This run uses the IHP SG13G2 PDK with a modified .lib file. The gates' delay, capacitance and power values were changed, so the results differ from those of the original IHP SG13G2. The other PDK files (.lef, .gds, wire RC) are unchanged.

--- src/rtl/nexi_uart_tx.sv ---
// nexi_uart_tx: 16x-clocked UART transmitter, req/ack fed holding register.
// Define NEXI_UART_TX_PARITY_EN to insert an even parity bit after the data.
module nexi_uart_tx #(
    parameter int STOP_BITS = 1
) (
    input  logic       clk_16x_bps,
    input  logic       rst_n,
    input  logic       wr_req,
    input  logic [7:0] data,
    output logic       wr_ack,
    output logic       tx_pin,
    output logic       tx_busy
);
    localparam logic [2:0] S_IDLE   = 3'd0;
    localparam logic [2:0] S_START  = 3'd1;
    localparam logic [2:0] S_DATA   = 3'd2;
    localparam logic [2:0] S_STOP   = 3'd4;
`ifdef NEXI_UART_TX_PARITY_EN
    localparam logic [2:0] S_PARITY = 3'd3;
`endif

    logic       req_s1_q, req_s2_q;
    logic [7:0] hold_q, hold_d;
    logic       hold_full_q, hold_full_d;
    logic       ack_q, ack_d;
    logic [2:0] state_q, state_d;
    logic [3:0] cnt_q, cnt_d;
    logic [2:0] bcnt_q, bcnt_d;
    logic [7:0] shift_q, shift_d;
    logic       tx_q, tx_d;
    logic       bit_end, load;
`ifdef NEXI_UART_TX_PARITY_EN
    logic       par_q, par_d;
`endif

    always_comb begin
        hold_d      = hold_q;
        hold_full_d = hold_full_q;
        ack_d       = ack_q;
        state_d     = state_q;
        cnt_d       = cnt_q;
        bcnt_d      = bcnt_q;
        shift_d     = shift_q;
        tx_d        = tx_q;
`ifdef NEXI_UART_TX_PARITY_EN
        par_d       = par_q;
`endif
        bit_end     = (cnt_q == 4'd0);
        load        = 1'b0;

        unique case (state_q)
            S_IDLE: load = hold_full_q;
            S_START: begin
                if (bit_end) begin
                    state_d = S_DATA;
                    cnt_d   = 4'd15;
                    bcnt_d  = 3'd0;
                    tx_d    = shift_q[0];
                end else begin
                    cnt_d = cnt_q - 4'd1;
                end
            end
            S_DATA: begin
                if (bit_end) begin
                    cnt_d = 4'd15;
                    if (bcnt_q == 3'd7) begin
`ifdef NEXI_UART_TX_PARITY_EN
                        state_d = S_PARITY;
                        tx_d    = par_q;
`else
                        state_d = S_STOP;
                        tx_d    = 1'b1;
                        bcnt_d  = 3'd0;
`endif
                    end else begin
                        shift_d = shift_q >> 1;
                        bcnt_d  = bcnt_q + 3'd1;
                        tx_d    = shift_q[1];
                    end
                end else begin
                    cnt_d = cnt_q - 4'd1;
                end
            end
`ifdef NEXI_UART_TX_PARITY_EN
            S_PARITY: begin
                if (bit_end) begin
                    state_d = S_STOP;
                    cnt_d   = 4'd15;
                    bcnt_d  = 3'd0;
                    tx_d    = 1'b1;
                end else begin
                    cnt_d = cnt_q - 4'd1;
                end
            end
`endif
            S_STOP: begin
                if (!bit_end) begin
                    cnt_d = cnt_q - 4'd1;
                end else if (bcnt_q != 3'(STOP_BITS - 1)) begin
                    bcnt_d = bcnt_q + 3'd1;
                    cnt_d  = 4'd15;
                end else if (hold_full_q) begin
                    load = 1'b1;
                end else begin
                    state_d = S_IDLE;
                end
            end
            default: begin
                state_d = S_IDLE;
                tx_d    = 1'b1;
            end
        endcase

        // A queued byte restarts the frame directly, giving gapless output.
        if (load) begin
            shift_d     = hold_q;
            hold_full_d = 1'b0;
            tx_d        = 1'b0;
            state_d     = S_START;
            cnt_d       = 4'd15;
`ifdef NEXI_UART_TX_PARITY_EN
            par_d       = ^hold_q;
`endif
        end

        if (req_s2_q && !ack_q && !hold_full_q) begin
            hold_d      = data;
            hold_full_d = 1'b1;
            ack_d       = 1'b1;
        end else if (ack_q && !req_s2_q) begin
            ack_d = 1'b0;
        end
    end

    always_ff @(posedge clk_16x_bps) begin
        if (!rst_n) begin
            req_s1_q    <= 1'b0;
            req_s2_q    <= 1'b0;
            hold_q      <= 8'd0;
            hold_full_q <= 1'b0;
            ack_q       <= 1'b0;
            state_q     <= S_IDLE;
            cnt_q       <= 4'd0;
            bcnt_q      <= 3'd0;
            shift_q     <= 8'd0;
            tx_q        <= 1'b1;
`ifdef NEXI_UART_TX_PARITY_EN
            par_q       <= 1'b0;
`endif
        end else begin
            req_s1_q    <= wr_req;
            req_s2_q    <= req_s1_q;
            hold_q      <= hold_d;
            hold_full_q <= hold_full_d;
            ack_q       <= ack_d;
            state_q     <= state_d;
            cnt_q       <= cnt_d;
            bcnt_q      <= bcnt_d;
            shift_q     <= shift_d;
            tx_q        <= tx_d;
`ifdef NEXI_UART_TX_PARITY_EN
            par_q       <= par_d;
`endif
        end
    end

    assign wr_ack  = ack_q;
    assign tx_pin  = tx_q;
    assign tx_busy = (state_q != S_IDLE) | hold_full_q;
endmodule

--- config.mk ---
export PLATFORM = ihp-sg13g2
export DESIGN_NAME = nexi_uart_tx
export DESIGN_NICKNAME = d
export VERILOG_FILES = /design/src/rtl/nexi_uart_tx.sv
export SDC_FILE = /design/constraint.sdc
export NUM_CORES = 1
export LEC_CHECK = 0
export ABC_AREA = 1
export BUFFER_PORTS_ARGS = -buffer_cell sg13g2_buf_2
export CORE_MARGIN = 20
export CORE_UTILIZATION = 53
export DETAILED_ROUTE_END_ITERATION = 7
export LIB_FILES = /design/modified/sg13g2_stdcell_typ_1p20V_25C.lib
export PLACE_DENSITY = 0.75
export SLEW_MARGIN = 20
export SYNTH_ARGS = -nofsm -noshare
export SYNTH_HDL_FRONTEND = slang
export SYNTH_SLANG_ARGS = --single-unit
--- constraint.sdc ---
create_clock -name clk_16x_bps -period 0.8 [get_ports clk_16x_bps]
set_input_delay 0.04 -clock clk_16x_bps [delete_from_list [all_inputs] [get_ports clk_16x_bps]]
set_output_delay 0.04 -clock clk_16x_bps [all_outputs]
set_load 0.05 [all_outputs]
--- ihp-sg13g2_excerpts/config.mk ---
# Excerpt of ihp-sg13g2/config.mk
# A value set with ?= is a default, which the design's own settings replace.
export DONT_USE_CELLS += \
sg13g2_lgcp_1 \
sg13g2_sighold \
sg13g2_slgcp_1 \
sg13g2_dfrbp_2
export IO_PLACER_V ?= Metal2
export IO_PLACER_H ?= Metal3
export CORE_MARGIN ?= 17.5
export PLACE_DENSITY ?= 0.65
export MIN_ROUTING_LAYER    ?= Metal2
export MAX_ROUTING_LAYER    ?= Metal5
--- ihp-sg13g2_excerpts/tech.lef ---
# Excerpt of ihp-sg13g2/lef/sg13g2_tech.lef
LAYER Metal2
  TYPE ROUTING ;
  DIRECTION VERTICAL ;
  PITCH 0.48 ;
  WIDTH 0.20 ;
END Metal2
LAYER Metal3
  TYPE ROUTING ;
  DIRECTION HORIZONTAL ;
  PITCH 0.42 ;
  WIDTH 0.20 ;
END Metal3
LAYER Metal4
  TYPE ROUTING ;
  DIRECTION VERTICAL ;
  PITCH 0.48 ;
  WIDTH 0.20 ;
END Metal4
LAYER Metal5
  TYPE ROUTING ;
  DIRECTION HORIZONTAL ;
  PITCH 0.42 ;
  WIDTH 0.20 ;
END Metal5
# Excerpt of ihp-sg13g2/lef/sg13g2_stdcell.lef
SITE CoreSite
  CLASS CORE ;
  SIZE 0.48 BY 3.78 ;
END CoreSite
--- ihp-sg13g2_excerpts/setRC.tcl ---
# Excerpt of ihp-sg13g2/setRC.tcl
# Resistance in kohm and capacitance in pF, per um of wire. Final timing uses extracted values instead.
set_layer_rc -layer Metal2 -resistance 2.53519E-03 -capacitance 1.69121E-04
set_layer_rc -layer Metal3 -resistance 1.54329E-03 -capacitance 1.82832E-04
set_layer_rc -layer Metal4 -resistance 6.31424E-04 -capacitance 1.66454E-04
set_layer_rc -layer Metal5 -resistance 6.84051E-04 -capacitance 8.57431E-05
set_wire_rc -signal -resistance 2.07259E-03 -capacitance 1.73072E-04
set_wire_rc -clock -resistance 2.48603E-03 -capacitance 1.44812E-04
--- ihp-sg13g2_excerpts/modified/cells.lib ---
/* Modified .lib (not the original IHP SG13G2 values) */
/* An excerpt, not the whole library; the values are the modified ones that the flow read. It holds,
   for a selection of cell families, the type with the most total area after synthesis (run 1). It
   also covers part of the worst setup path after synthesis (run 1). Delay tables are given for some
   arcs of that path, cut to the rows and columns near its slews and loads. Further tables are
   examples, with their first few index points only. Everything else is left out. */
/* /design/modified/sg13g2_stdcell_typ_1p20V_25C.lib (modified) */
library (sg13g2_stdcell_typ_1p20V_25C) {
  delay_model : table_lookup;
  capacitive_load_unit (1,pf);
  leakage_power_unit : "1pW";
  time_unit : "1ns";
  voltage_unit : "1V";
  input_threshold_pct_fall : 50;
  input_threshold_pct_rise : 50;
  nom_voltage : 1.2;
  output_threshold_pct_fall : 50;
  output_threshold_pct_rise : 50;
  slew_lower_threshold_pct_fall : 20;
  slew_lower_threshold_pct_rise : 20;
  slew_upper_threshold_pct_fall : 80;
  slew_upper_threshold_pct_rise : 80;
  power_lut_template (POWER_7x7ds1) {
    variable_1 : input_transition_time;
    variable_2 : total_output_net_capacitance;
  }
  lu_table_template (TIMING_DELAY_7x7ds1) {
    variable_1 : input_net_transition;
    variable_2 : total_output_net_capacitance;
  }
  power_lut_template (passive_POWER_7x1ds1) {
    variable_1 : input_transition_time;
  }
  cell (sg13g2_a21oi_1) {
    area : 9.072;
    cell_leakage_power : 65.2519;
    pin (Y) {
      direction : "output";
      function : "!((A1*A2)+B1)";
      max_capacitance : 0.3;
      timing () {
        related_pin : "A1";
        timing_sense : negative_unate;
        timing_type : combinational;
        cell_rise (TIMING_DELAY_7x7ds1) {
          index_1 ("0.0186, 0.0966");
          index_2 ("0.001, 0.0234");
          values ( \
            "0.0300225, 0.11437", \
            "0.0464946, 0.135144" \
          );
        }
      }
    }
    pin (A1) {
      direction : "input";
      capacitance : 0.00370712;
      rise_capacitance : 0.00367268;
      fall_capacitance : 0.00374156;
    }
    pin (A2) {
      direction : "input";
      capacitance : 0.00375087;
      rise_capacitance : 0.00380786;
      fall_capacitance : 0.00369389;
    }
    pin (B1) {
      direction : "input";
      capacitance : 0.0035403;
      rise_capacitance : 0.00362702;
      fall_capacitance : 0.00345358;
    }
  }
  cell (sg13g2_and2_1) {
    area : 9.072;
    cell_leakage_power : 81.1899;
    pin (X) {
      direction : "output";
      function : "(A*B)";
      max_capacitance : 0.3;
      timing () {
        related_pin : "A";
        timing_sense : positive_unate;
        timing_type : combinational;
        cell_rise (TIMING_DELAY_7x7ds1) {
          index_1 ("0.0186, 0.0966");
          index_2 ("0.001, 0.0234, 0.039");
          values ( \
            "0.0503861, 0.102662, 0.135877", \
            "0.0748503, 0.127866, 0.161023" \
          );
        }
      }
    }
    pin (A) {
      direction : "input";
      capacitance : 0.00284767;
      rise_capacitance : 0.00284969;
      fall_capacitance : 0.00284563;
    }
    pin (B) {
      direction : "input";
      capacitance : 0.00284045;
      rise_capacitance : 0.00290024;
      fall_capacitance : 0.00278067;
    }
  }
  cell (sg13g2_buf_1) {
    area : 7.2576;
    cell_leakage_power : 77.2219;
    pin (X) {
      direction : "output";
      function : "A";
      max_capacitance : 0.3;
    }
    pin (A) {
      direction : "input";
      capacitance : 0.00271607;
      rise_capacitance : 0.00275128;
      fall_capacitance : 0.00268086;
    }
  }
  cell (sg13g2_buf_4) {
    area : 14.5152;
    pin (X) {
      direction : "output";
      function : "A";
      max_capacitance : 1.2;
      timing () {
        related_pin : "A";
        timing_sense : positive_unate;
        timing_type : combinational;
        cell_fall (TIMING_DELAY_7x7ds1) {
          index_1 ("0.0186, 0.0966, 0.174");
          index_2 ("0.001, 0.0936");
          values ( \
            "0.0437112, 0.0886522", \
            "0.0698916, 0.115539", \
            "0.0871675, 0.134275" \
          );
        }
      }
    }
    pin (A) {
      direction : "input";
      capacitance : 0.00444258;
      rise_capacitance : 0.00463104;
      fall_capacitance : 0.00425413;
    }
  }
  cell (sg13g2_dfrbpq_1) {
    area : 48.9888;
    cell_leakage_power : 428.833;
    pin (Q) {
      direction : "output";
      function : "IQ";
      max_capacitance : 0.3;
      timing () {
        related_pin : "CLK";
        timing_sense : non_unate;
        timing_type : rising_edge;
        cell_fall (TIMING_DELAY_7x7ds1) {
          index_1 ("0.0186, 0.0966");
          index_2 ("0.001, 0.0234");
          values ( \
            "0.140399, 0.190297", \
            "0.174624, 0.224636" \
          );
        }
      }
    }
    pin (CLK) {
      direction : "input";
      capacitance : 0.0026035;
      rise_capacitance : 0.00279119;
      fall_capacitance : 0.00238453;
      internal_power () {
        rise_power (passive_POWER_7x1ds1) {
          index_1 ("0.0186, 0.0966");
          values ( \
            "0.0121515, 0.0117266" \
          );
        }
      }
    }
    pin (D) {
      direction : "input";
      capacitance : 0.00133444;
      rise_capacitance : 0.00132496;
      fall_capacitance : 0.00134394;
    }
    pin (RESET_B) {
      direction : "input";
      capacitance : 0.00478146;
      rise_capacitance : 0.00479079;
      fall_capacitance : 0.00477368;
    }
    ff (IQ,IQN) {
      clear : "RESET_B'";
      clocked_on : "CLK";
      next_state : "D";
    }
  }
  cell (sg13g2_inv_1) {
    area : 5.4432;
    cell_leakage_power : 30.2415;
    pin (Y) {
      direction : "output";
      function : "!(A)";
      max_capacitance : 0.3;
      internal_power () {
        related_pin : "A";
        rise_power (POWER_7x7ds1) {
          index_1 ("0.0186, 0.0966");
          index_2 ("0.001, 0.0234");
          values ( \
            "0.00200425, 0.00257734", \
            "0.00200365, 0.00225832" \
          );
        }
      }
    }
    pin (A) {
      direction : "input";
      capacitance : 0.00286745;
      rise_capacitance : 0.0029192;
      fall_capacitance : 0.00281571;
    }
  }
  cell (sg13g2_inv_4) {
    area : 10.8864;
    pin (Y) {
      direction : "output";
      function : "!(A)";
      max_capacitance : 1.2;
      timing () {
        related_pin : "A";
        timing_sense : negative_unate;
        timing_type : combinational;
        cell_rise (TIMING_DELAY_7x7ds1) {
          index_1 ("0.0186, 0.0966");
          index_2 ("0.001, 0.0936, 0.156");
          values ( \
            "0.0090234, 0.0455812, 0.0690206", \
            "0.0167756, 0.068485, 0.0928314" \
          );
        }
      }
    }
    pin (A) {
      direction : "input";
      capacitance : 0.0112211;
      rise_capacitance : 0.0114223;
      fall_capacitance : 0.0110198;
    }
  }
  cell (sg13g2_nand2_1) {
    area : 7.2576;
    cell_leakage_power : 73.9335;
    pin (Y) {
      direction : "output";
      function : "!(A*B)";
      max_capacitance : 0.3;
      internal_power () {
        related_pin : "B";
        rise_power (POWER_7x7ds1) {
          index_1 ("0.0186, 0.0966, 0.174");
          index_2 ("0.001, 0.0234, 0.039");
          values ( \
            "0.00184142, 0.0019807, 0.0019574", \
            "0.00169741, 0.0018522, 0.0018571", \
            "0.00180724, 0.00179398, 0.00182901" \
          );
        }
      }
    }
    pin (A) {
      direction : "input";
      capacitance : 0.00251076;
      rise_capacitance : 0.00254705;
      fall_capacitance : 0.00247447;
    }
    pin (B) {
      direction : "input";
      capacitance : 0.00259096;
      rise_capacitance : 0.00269355;
      fall_capacitance : 0.00248837;
    }
  }
  cell (sg13g2_nand3_1) {
    area : 9.072;
    pin (Y) {
      direction : "output";
      function : "!(A*B*C)";
      max_capacitance : 0.3;
      timing () {
        related_pin : "A";
        timing_sense : negative_unate;
        timing_type : combinational;
        cell_rise (TIMING_DELAY_7x7ds1) {
          index_1 ("0.0186, 0.0966");
          index_2 ("0.001, 0.0234");
          values ( \
            "0.0166521, 0.0581017", \
            "0.0320412, 0.0860392" \
          );
        }
      }
    }
    pin (A) {
      direction : "input";
      capacitance : 0.0025054;
      rise_capacitance : 0.00253669;
      fall_capacitance : 0.00247411;
    }
    pin (B) {
      direction : "input";
      capacitance : 0.00261826;
      rise_capacitance : 0.00270997;
      fall_capacitance : 0.00252654;
    }
    pin (C) {
      direction : "input";
      capacitance : 0.00259188;
      rise_capacitance : 0.00269722;
      fall_capacitance : 0.00248654;
    }
  }
  cell (sg13g2_o21ai_1) {
    area : 9.072;
    cell_leakage_power : 96.2464;
    pin (Y) {
      direction : "output";
      function : "!((A1+A2)*B1)";
      max_capacitance : 0.3;
      timing () {
        related_pin : "A1";
        timing_sense : negative_unate;
        timing_type : combinational;
        cell_rise (TIMING_DELAY_7x7ds1) {
          index_1 ("0.0186, 0.0966");
          index_2 ("0.001, 0.0234, 0.039");
          values ( \
            "0.043447, 0.145358, 0.21514", \
            "0.0619764, 0.166421, 0.236387" \
          );
        }
      }
    }
    pin (A1) {
      direction : "input";
      capacitance : 0.00269724;
      rise_capacitance : 0.00277134;
      fall_capacitance : 0.00262314;
    }
    pin (A2) {
      direction : "input";
      capacitance : 0.00267248;
      rise_capacitance : 0.00282203;
      fall_capacitance : 0.00252293;
    }
    pin (B1) {
      direction : "input";
      capacitance : 0.0025677;
      rise_capacitance : 0.0026397;
      fall_capacitance : 0.00249571;
    }
  }
  cell (sg13g2_tiehi) {
    area : 7.2576;
    cell_leakage_power : 52.2595;
    pin (L_HI) {
      direction : "output";
      function : "1";
    }
  }
}
# results with the modified .lib
; The excerpt's cells in the synthesized netlist (run 1)
[synth_cell_usage]
columns = cell, count, total_area_um2
row1 = dfrbpq_1, 31, 1518.7
row2 = nand2_1, 52, 377.4
row3 = nand3_1, 37, 335.7
row4 = inv_1, 47, 255.8
row5 = a21oi_1, 22, 199.6
row6 = o21ai_1, 15, 136.1
row7 = buf_1, 5, 36.3
row8 = buf_4, 2, 29.0
row9 = inv_4, 1, 10.9
row10 = and2_1, 1, 9.1
row11 = tiehi, 1, 7.3
row12 = other types (5), 17, 165.1
row13 = all cells, 231, 3080.9

; Cell delays on the worst setup path before layout (run 1)
; No wires, ideal clock.
[synth_launch]
path_kind = reg2reg
launch_clk_at_ns = 0.0000
[synth_path_arcs]
columns = cell, arc, edge_in_out, input_transition_ns, fanout, output_load_pF, arc_delay_ns, t_out_ns
row1 = dfrbpq_1, CLK->Q, rise->fall, 0.0000, 3, 0.0160, 0.1656, 0.1656
row2 = inv_4, A->Y, fall->rise, 0.0523, 3, 0.0081, 0.0157, 0.1813
row3 = nand3_1, B->Y, rise->fall, 0.0120, 4, 0.0130, 0.0801, 0.2614
row4 = inv_2, A->Y, fall->rise, 0.0840, 3, 0.0080, 0.0242, 0.2856
row5 = nand3_1, B->Y, rise->fall, 0.0194, 1, 0.0042, 0.0476, 0.3332
row6 = buf_4, A->X, fall->fall, 0.0389, 6, 0.0184, 0.0590, 0.3922
row7 = nand2_2, A->Y, fall->rise, 0.0208, 10, 0.0289, 0.0401, 0.4324
row8 = nand2_2, A->Y, rise->fall, 0.0479, 10, 0.0265, 0.0624, 0.4948
row9 = buf_4, A->X, fall->fall, 0.0599, 10, 0.0260, 0.0698, 0.5646
row10 = nand3_1, A->Y, fall->rise, 0.0250, 1, 0.0025, 0.0208, 0.5854
row11 = nand3_1, A->Y, rise->fall, 0.0197, 1, 0.0028, 0.0360, 0.6214
row12 = inv_1, A->Y, fall->rise, 0.0359, 1, 0.0013, 0.0140, 0.6354
[synth_path_end]
t_arrival_ns = 0.6354
required_ns = 0.6979
setup_slack_ns = 0.0625

# results with the modified .lib
==> flow_summary_export.csv, run 1 <==
group,metric,value,unit
route,num_vias,1513,
synthesis,syn_avg_cell_area,13.3,um2
route,viasPerCell,5.09,
die,io_pins,14,
cts,clock_latency,0.15,ns
cts,cts_tree,"built",
synthesis,netlist_area,3080,um2
place,dp_worst_setup_slack,0.0677,ns
critical_path,end_kind,"flop",
critical_path,rr_endpoint,"shift_q[4]",
synthesis,ys_ff_latch,31,
timing,setup_viol,0,
place,port-buffer-count,13,
grt,antenna_found_initial,0,
pwr,p_switching,833,uW
timing,max_slew_margin,0.942,
pwr,leakagePower,0.107,uW
critical_path,endpoint,"shift_q[4]",
timing,setup-tns-final,0,ns
job,timing.max_cap.violations,0,
timing,fanout_violations,0,
grt,grt_max_degree,9,
cells_and_area,final_common_cell,"nand2_1",
cells_and_area,syn_to_final_growth,18.6,%
cells_and_area,final_cell_mix,"nand2_1, inv_1, nand3_1",
cts,cts_buffer_depth,2,
cells_and_area,layout-drive-gt1-share,0.125,
critical_path,cp.required,0.84,ns
cells_and_area,final.fill_count,290,
place,routabilityCongestion,0.498,
die,die_area,13500,um2
die,die_width,116,um
cts,cts_buffers,9,
route,ant_nets,0,
timing,finalHoldViolCount,0,
timing,period_minus_slack,0.725,ns
die,coreArea,5450,um2
critical_path,regToRegStartpoint,"bcnt_q[0]",
critical_path,r2r_setup_slack,0.08,ns
cts,cts_sinks,31,
route,first_iter_violations,76,
critical_path,path_max_fanout,8,
pwr,seq_power_share,0.633,
cts,cts.clk_slew.worst_paths,0.03,ns
place,placedCellCount,283,
grt,grt_pass1_vias,1585,
grt,gr-total-overflow,0,
pwr,sw_frac_of_total,0.206,
route,drc,0,
synthesis,ys_seq_area_frac,0.493,
timing,layout_setup_ws,0.0752,ns
synthesis,synth_cells,231,
die,tap_cells,0,
die,start_util,0.566,
timing,fin_skew,0.00279,ns
critical_path,critical_path.startpoint,"bcnt_q[0]",
critical_path,worst_ep_arrival_time,0.77,ns
cells_and_area,fin_cells,297,
status,status,"completed",
cells_and_area,final_core_util,0.671,
pwr,ir_worst_vdd,15500,uV
grt,grt_pass1_wl,8330,um
critical_path,start_kind,"flop",
timing,period_share,0.906,
die,fp-row-count,19,
route,wire_per_inst,16.4,um
pwr,power_density,1110,nW/um2
route,routed_wl,4880,um
cells_and_area,num_antenna_cells,0,
pwr,clockPowerShare,0.197,
synthesis,ys_types,16,
synthesis,yosysWarnings,1,
place,hpwl,3770,um
die,die_h,116,um
timing,slew_violations,0,
timing,rsz0062_at_grt,"false",
min_path,min-delay-path-class,"input pin to flop",
grt,grt_usage,0.0546,
critical_path,r2r_cells,9,
timing,fmax,1380,MHz
route,drtPass1Iterations,4,
cells_and_area,nNetsFinal,309,
pwr,internal_power,3210,uW
timing,tightest_slew,0.145,ns
cts,cts_max_level,3,
pwr,pwr-share-comb,0.170,
critical_path,worst-setup-path-type,"flop to flop",
cts,clockRootBuffer,"buf_4",
==> worst max-delay path: stages, from the launching register on <==
cell,delay (ns)
dfrbpq_2,0.17
inv_2,0.02
nand3_1,0.06
inv_1,0.03
nand3_1,0.07
nand2_2,0.04
buf_1,0.09
nand3_1,0.07
nand2_1,0.03
a21oi_1,0.03
==> routing by layer <==
layer	vias to the layer above	track usage	routed length, um	share of wire
Metal1	854	-	-	-
Metal2	639	0.127	2480	0.51
Metal3	20	0.0951	2300	0.47
Metal4	0	0	102	0.021
Metal5	-	0	0	0
==> worst min-delay path by stage <==
stage	startpoint	endpoint	slack, ns	cells past startpoint
final	rst_n	tx_pin	0.02	2
after global routing	data[1]	hold_q[1]	0.01	3
after CTS	data[4]	hold_q[4]	0.02	3
after detailed placement	wr_req	req_s1_q	0.14	3
after global placement	wr_req	req_s1_q	0.14	3
after floorplan	wr_req	req_s1_q	0.1	2
==> cell families after synthesis <==
family,after synthesis,share of synthesized area
buffers and inverters,60,0.120
AND/OR/NAND/NOR,101,0.272
AO/OA/AOI/OAI,38,0.113
other,1,0.00236
flip-flops,31,0.493
==> cells in the mapped netlist <==
cell type / instances / area (um2)
dfrbpq_1: 31 / 1520
inv_1: 47 / 256
tiehi: 1 / 7.26
nand2_2: 4 / 43.5
o21ai_1: 15 / 136
inv_4: 1 / 10.9
inv_2: 5 / 36.3
buf_1: 5 / 36.3
and2_1: 1 / 9.07
buf_4: 2 / 29.0
a21oi_1: 22 / 200
nand3_1: 37 / 336
a21o_1: 1 / 12.7
nand4_1: 5 / 54.4
nand2_1: 52 / 377
nand2b_1: 2 / 18.1
==> power groups by stage <==
stage / Sequential [uW] / Combinational [uW] / Clock, uW
after floorplan: 2560 / 516 / 0
after global placement: 2570 / 660 / 0
after detailed placement: 2570 / 673 / 0
after CTS: 2550 / 679 / 818
after global routing: 2570 / 783 / 885
final: 2560 / 688 / 796
==> sequential cells by signal (all words and copies together), names as in the netlist <==
signal	count
req_s2_q	1
cnt_q	4
bcnt_q	3
state_q	3
hold_q	8
shift_q	8
hold_full_q	1
tx_pin	1
req_s1_q	1
wr_ack	1
==> stage by stage <==
stage | hold slack (ns) | power, uW | area, um2
global placement | 0.140 | 3230 | 3470
CTS | 0.0172 | 4050 | 3630
global route | 0.0127 | 4240 | 3650
finish | 0.0188 | 4040 | 3650
floorplan | 0.0980 | 3080 | 3300
detailed placement | 0.143 | 3240 | 3470
==> area by class of cell <==
class	count	area, um2	area share
Inverter	53	305	0.0835
Sequential cell	31	1520	0.416
Clock buffer	10	138	0.0378
Tie cell	31	225	0.0616
Multi-Input combinational cell	139	1190	0.325
Timing Repair Buffer	33	278	0.0760
==> what timing repair did <==
action	4_1_cts	5_1_grt
hold buffers	1	0
setup buffers	0	3
resized for setup	0	3
setup endpoints to repair	0	7
endpoints found under the hold margin	1	0
Power figures use the tool's default switching activity.
==> inputs of run 2 (changes only) <==
--- a/config.mk
+++ b/config.mk
@@ -10,6 +10,7 @@
 export CORE_MARGIN = 20
 export CORE_UTILIZATION = 53
 export DETAILED_ROUTE_END_ITERATION = 7
+export GPL_TIMING_DRIVEN = 0
 export LIB_FILES = /design/modified/sg13g2_stdcell_typ_1p20V_25C.lib
 export PLACE_DENSITY = 0.75
 export SLEW_MARGIN = 20
# results with the modified .lib
==> run 2 against run 1 <==
The flow now finishes with violations (negative setup slack); critical path depth grew 3; utilization up 5.7 points; clock power up 1%; final cell count grew 7.1%; clock-buffer cell count stayed put; routed wire length rose by 16%; final area up 8.5%; critical path type unchanged; largest power group unchanged.
==> flow_summary_export.csv, run 2 (synthesized netlist as in run 1, its figures left out) <==
group,metric,value,unit
critical_path,path_depth,12,
critical_path,path_buf_inv,7,
critical_path,worst_ep_arrival_time,0.88,ns
critical_path,regToRegStartpoint,"bcnt_q[1]",
timing,slew_violations,0,
critical_path,r2r_cells,12,
cts,cts_buffers,9,
timing,setup_viol,9,
die,io_pins,14,
cells_and_area,final_common_cell,"nand2_1",
timing,rsz0062_at_grt,"true",
die,coreArea,5450,um2
timing,setup-tns-final,-0.151,ns
cells_and_area,layout-drive-gt1-share,0.179,
die,start_util,0.566,
route,num_vias,1652,
grt,grt_max_degree,9,
cts,cts.clk_slew.worst_paths,0.03,ns
cells_and_area,final_cell_mix,"nand2_1, inv_1, nand3_1",
critical_path,endpoint,"state_q[0]",
timing,finalHoldViolCount,0,
critical_path,path_max_fanout,8,
timing,period_share,1.06,
critical_path,slowest_stage,"dfrbpq_2",
place,hpwl,3840,um
cts,cts_tree,"built",
job,timing.max_cap.violations,0,
cts,clockRootBuffer,"buf_4",
cells_and_area,reg_top3,"hold_q: 8 flops, shift_q: 8 flops, cnt_q: 4 flops",
timing,tightest_slew,0.168,ns
status,status,"finished, violations left",
cells_and_area,final.fill_count,251,
timing,period_minus_slack,0.846,ns
min_path,min-delay-path-class,"input pin to flop",
route,routed_wl,5660,um
route,drtPass1Iterations,4,
timing,fin_hold_ws,0.0239,ns
critical_path,cp.required,0.83,ns
critical_path,slowest_delay,0.17,ns
route,first_iter_violations,102,
grt,gr-total-overflow,0,
cts,cts_sinks,31,
grt,grt_usage,0.0610,
route,wire_per_inst,17.8,um
timing,fanout_violations,0,
place,port-buffer-count,13,
pwr,power_density,1080,nW/um2
die,fp-row-count,19,
critical_path,start_kind,"flop",
timing,fin_skew,0.00485,ns
critical_path,worst-setup-path-type,"flop to flop",
timing,fmax,1180,MHz
route,viasPerCell,5.19,
critical_path,path_delay_family,"buffers and inverters",
grt,grt_pass1_wl,9420,um
cells_and_area,syn_to_final_growth,28.7,%
pwr,leakagePower,0.0987,uW
cts,cts_buffer_depth,2,
die,die_width,116,um
die,die_h,116,um
cells_and_area,num_antenna_cells,0,
route,ant_nets,0,
route,drc,0,
die,die_area,13500,um2
grt,grt_pass1_vias,1696,
timing,max_slew_margin,0.933,
timing,layout_setup_ws,-0.0463,ns
place,dp_worst_setup_slack,-0.309,ns
cells_and_area,nNetsFinal,330,
critical_path,rr_endpoint,"state_q[0]",
critical_path,critical_path.startpoint,"bcnt_q[1]",
critical_path,end_kind,"flop",
cts,cts_max_level,3,
status,violations,"negative setup slack",
die,tap_cells,0,
place,routabilityCongestion,0.498,
critical_path,path_cells,"inv_2, nand3_1, inv_2, nand3_1, nand2_2, buf_8, nand2_2, buf_8, buf_16, buf_16, buf_1, a21oi_2",
cts,clock_latency,0.15,ns
critical_path,r2r_setup_slack,-0.05,ns
pwr,ir_worst_vdd,9430,uV
grt,antenna_found_initial,0,
[run 2: cell count changes in the layout (fill, tap and decap cells not counted), sizes merged]
cell	change
buf	+21
[run 2: cell type report]
| class | count | area, um2 | share of cell area |
|---|---|---|---|
| Timing Repair Buffer | 48 | 474 | 0.119 |
| Tie cell | 31 | 225 | 0.0568 |
| Inverter | 53 | 310 | 0.0783 |
| Buffer | 6 | 81.6 | 0.0206 |
| Sequential cell | 31 | 1530 | 0.386 |
| Multi-Input combinational cell | 139 | 1210 | 0.304 |
| Clock buffer | 10 | 138 | 0.0348 |
[run 2: routing by layer]
metal / part of all wire / up-vias / global-route usage / wire [um]
Metal5: 0.0041 / - / 0 / 23
Metal1: - / 894 / - / -
Metal3: 0.43 / 54 / 0.0904 / 2440
Metal2: 0.49 / 700 / 0.155 / 2790
Metal4: 0.072 / 4 / 0.00806 / 408
[run 2: repair_timing]
item,in CTS,in global routing
setup buffers,31,6
hold endpoints to repair,1,0
hold buffers,1,0
setup endpoints to repair,15,26
pin swaps,11,7
resized for setup,21,13
[run 2: worst reg2reg max path, delay by kind of cell, from the launching register on]
family	cells	stage delay, ns
AOI/OAI and AO/OA	1	0.04
and+or+nand+nor	4	0.23
buffers and inverters	7	0.32
DFF	1	0.17
[run 2: worst min-delay path by stage]
| stage | startpoint | depth (start not counted) | to | slack, ns |
|---|---|---|---|---|
| after floorplan | wr_req | 2 | req_s1_q | 0.1 |
| after global placement | wr_req | 3 | req_s1_q | 0.14 |
| after detailed placement | wr_req | 3 | req_s1_q | 0.14 |
| after CTS | data[1] | 3 | hold_q[1] | 0.01 |
| after global routing | data[1] | 3 | hold_q[1] | 0.01 |
| final | data[1] | 3 | hold_q[1] | 0.02 |
[run 2: through the flow]
| stage | power, uW | cell area (um2) | std cells | utilization |
|---|---|---|---|---|
| after floorplan | 3080 | 3300 | 261 | - |
| after global placement | 3210 | 3420 | 274 | 0.627 |
| after detailed placement | 3240 | 3480 | 283 | 0.639 |
| after CTS | 4280 | 3960 | 321 | 0.727 |
| after global routing | 4490 | 3960 | 318 | 0.728 |
| final | 4280 | 3960 | 318 | 0.728 |
[run 2: power by group]
part           total [uW]  internal (uW)  switching (uW)
registers            2560           2520            40.2
logic                 922            385             537
clock network         804            447             356
total                4280           3350             933
==> inputs of run 3 (changes only) <==
--- a/config.mk
+++ b/config.mk
@@ -7,12 +7,14 @@
 export LEC_CHECK = 0
 export ABC_AREA = 1
 export BUFFER_PORTS_ARGS = -buffer_cell sg13g2_buf_2
+export CELL_PAD_IN_SITES_DETAIL_PLACEMENT = 0
+export CELL_PAD_IN_SITES_GLOBAL_PLACEMENT = 1
 export CORE_MARGIN = 20
-export CORE_UTILIZATION = 53
+export CORE_UTILIZATION = 41
 export DETAILED_ROUTE_END_ITERATION = 7
 export GPL_TIMING_DRIVEN = 0
 export LIB_FILES = /design/modified/sg13g2_stdcell_typ_1p20V_25C.lib
-export PLACE_DENSITY = 0.75
+export PLACE_DENSITY = 0.74
 export SLEW_MARGIN = 20
 export SYNTH_ARGS = -nofsm -noshare
 export SYNTH_HDL_FRONTEND = slang
# results with the modified .lib
==> run 3 against run 2 <==
The run still ends with negative setup slack unresolved; routed wire length rose by 1.9%; sequential power barely moved; combinational power rose by 3.7%; global-route usage fell by 0.61 points; sequential cell count did not move; utilization fell by 17 points; critical path type unchanged; critical endpoint unchanged; largest cell class unchanged; highest routed layer is now Metal4.
==> flow_summary_export.csv, run 3 (synthesized netlist as in run 1, its figures left out) <==
group,metric,value,unit
die,fp-row-count,22,
critical_path,end_kind,"flop",
cells_and_area,final_core_util,0.558,
cts,cts_max_level,3,
grt,gr-total-overflow,0,
pwr,internal_power,3380,uW
route,first_iter_violations,54,
cells_and_area,layout-drive-gt1-share,0.170,
timing,max_slew_margin,0.933,
cells_and_area,final_common_cell,"nand2_1",
place,hpwl,4130,um
timing,rsz0062_at_grt,"true",
min_path,min-delay-path-class,"input pin to flop",
critical_path,slowest_delay,0.17,ns
die,die_h,127,um
critical_path,worst_ep_arrival_time,0.89,ns
pwr,p_switching,966,uW
place,routabilityCongestion,0.487,
critical_path,slowest_stage,"dfrbpq_2",
die,tap_cells,0,
cells_and_area,nNetsFinal,335,
cells_and_area,final_cell_mix,"nand2_1, inv_1, buf_1",
cts,cts_sinks,31,
cts,cts_buffer_depth,2,
route,num_vias,1590,
grt,grt_pass1_wl,9580,um
pwr,ir_worst_vdd,14600,uV
critical_path,cp.required,0.85,ns
timing,fmax,1190,MHz
timing,setup-tns-final,-0.275,ns
timing,fin_hold_ws,0.0173,ns
place,placedCellCount,283,
place,dp_worst_setup_slack,-0.350,ns
grt,grt_pass1_vias,1694,
timing,slew_violations,0,
critical_path,path_delay_family,"buffers and inverters",
grt,grt_usage,0.0548,
cells_and_area,syn_to_final_growth,30.1,%
place,port-buffer-count,13,
die,coreArea,7190,um2
status,status,"finished, violations left",
status,violations,"negative setup slack",
pwr,pwr-share-comb,0.220,
pwr,clockPowerShare,0.191,
route,viasPerCell,4.92,
die,start_util,0.429,
timing,setup_viol,13,
die,io_pins,14,
critical_path,worst-setup-path-type,"flop to flop",
cts,cts_buffers,9,
cts,cts.clk_slew.worst_paths,0.03,ns
cts,cts_tree,"built",
job,timing.max_cap.violations,0,
timing,layout_setup_ws,-0.0423,ns
critical_path,path_cells,"inv_4, nand3_1, inv_2, nand3_1, buf_4, nand2_2, buf_8, nand2_2, buf_8, buf_16, buf_16, buf_1, a21oi_2",
die,die_width,127,um
pwr,sw_frac_of_total,0.223,
pwr,seq_power_share,0.589,
cts,clock_latency,0.15,ns
critical_path,path_buf_inv,8,
timing,finalHoldViolCount,0,
route,wire_per_inst,17.9,um
timing,period_share,1.05,
cells_and_area,num_antenna_cells,0,
timing,period_minus_slack,0.842,ns
timing,fin_skew,0.00231,ns
critical_path,path_depth,13,
route,routed_wl,5770,um
critical_path,path_max_fanout,8,
critical_path,r2r_cells,13,
cells_and_area,reg_top3,"hold_q: 8 flops, shift_q: 8 flops, cnt_q: 4 flops",
route,drc,0,
cts,clockRootBuffer,"buf_4",
route,drtPass1Iterations,4,
route,ant_nets,0,
cells_and_area,fin_cells,323,
critical_path,start_kind,"flop",
grt,antenna_found_initial,0,
grt,grt_max_degree,9,
timing,tightest_slew,0.168,ns
pwr,leakagePower,0.181,uW
pwr,power_density,1080,nW/um2
timing,fanout_violations,0,
min_path,hold_depth,3,
die,die_area,16000,um2
==> run 3: power by group through the flow <==
stage	combinational, uW	clock (uW)	sequential (uW)
2_1_floorplan	516	0	2560
3_3_place_gp	667	0	2570
3_5_place_dp	688	0	2570
4_1_cts	940	857	2560
5_1_grt	1090	910	2560
6_report	956	829	2560
==> run 3: final cells by class <==
class / count / area (um2)
fillers: 447 / 3180
flip-flops and latches: 31 / 1530
multi-input cells: 139 / 1220
repair buffers: 52 / 497
inverters: 53 / 308
tie cells: 31 / 225
clock buffers: 10 / 138
plain buffers: 7 / 96.2
==> run 3: repair_timing <==
action,in CTS,in global routing
hold buffers,1,0
cloned,0,0
pin swaps,9,7
setup buffers,31,7
setup endpoints to repair,17,19
hold endpoints to repair,1,0
resized for setup,21,10
==> run 3: stage by stage <==
stage          cell area (um2)  total power (uW)
2_1_floorplan             3300              3080
3_3_place_gp              3420              3230
3_5_place_dp              3480              3260
4_1_cts                   3960              4350
5_1_grt                   4010              4570
6_report                  4010              4340
==> run 3: tightest hold or removal path: cells and delay by family <==
family / cells / cell delay, ns
buffers and inverters: 2 / 0.05
AOI/OAI and AO/OA: 1 / 0.05
==> run 3: final timing paths <==
kind	start	endpoint	slack, ns
worst min-delay path	data[7]	hold_q[7]	0.02
worst max register to register	state_q[1]	state_q[0]	-0.04
worst max-delay path	state_q[1]	state_q[0]	-0.04
worst min register to register	req_s1_q	req_s2_q	0.21
==> run 3: layer usage <==
metal   wire (um)  global-route usage
Metal4        117                   0
Metal3       2630              0.0890
Metal2       3020               0.136
Metal5          0                   0
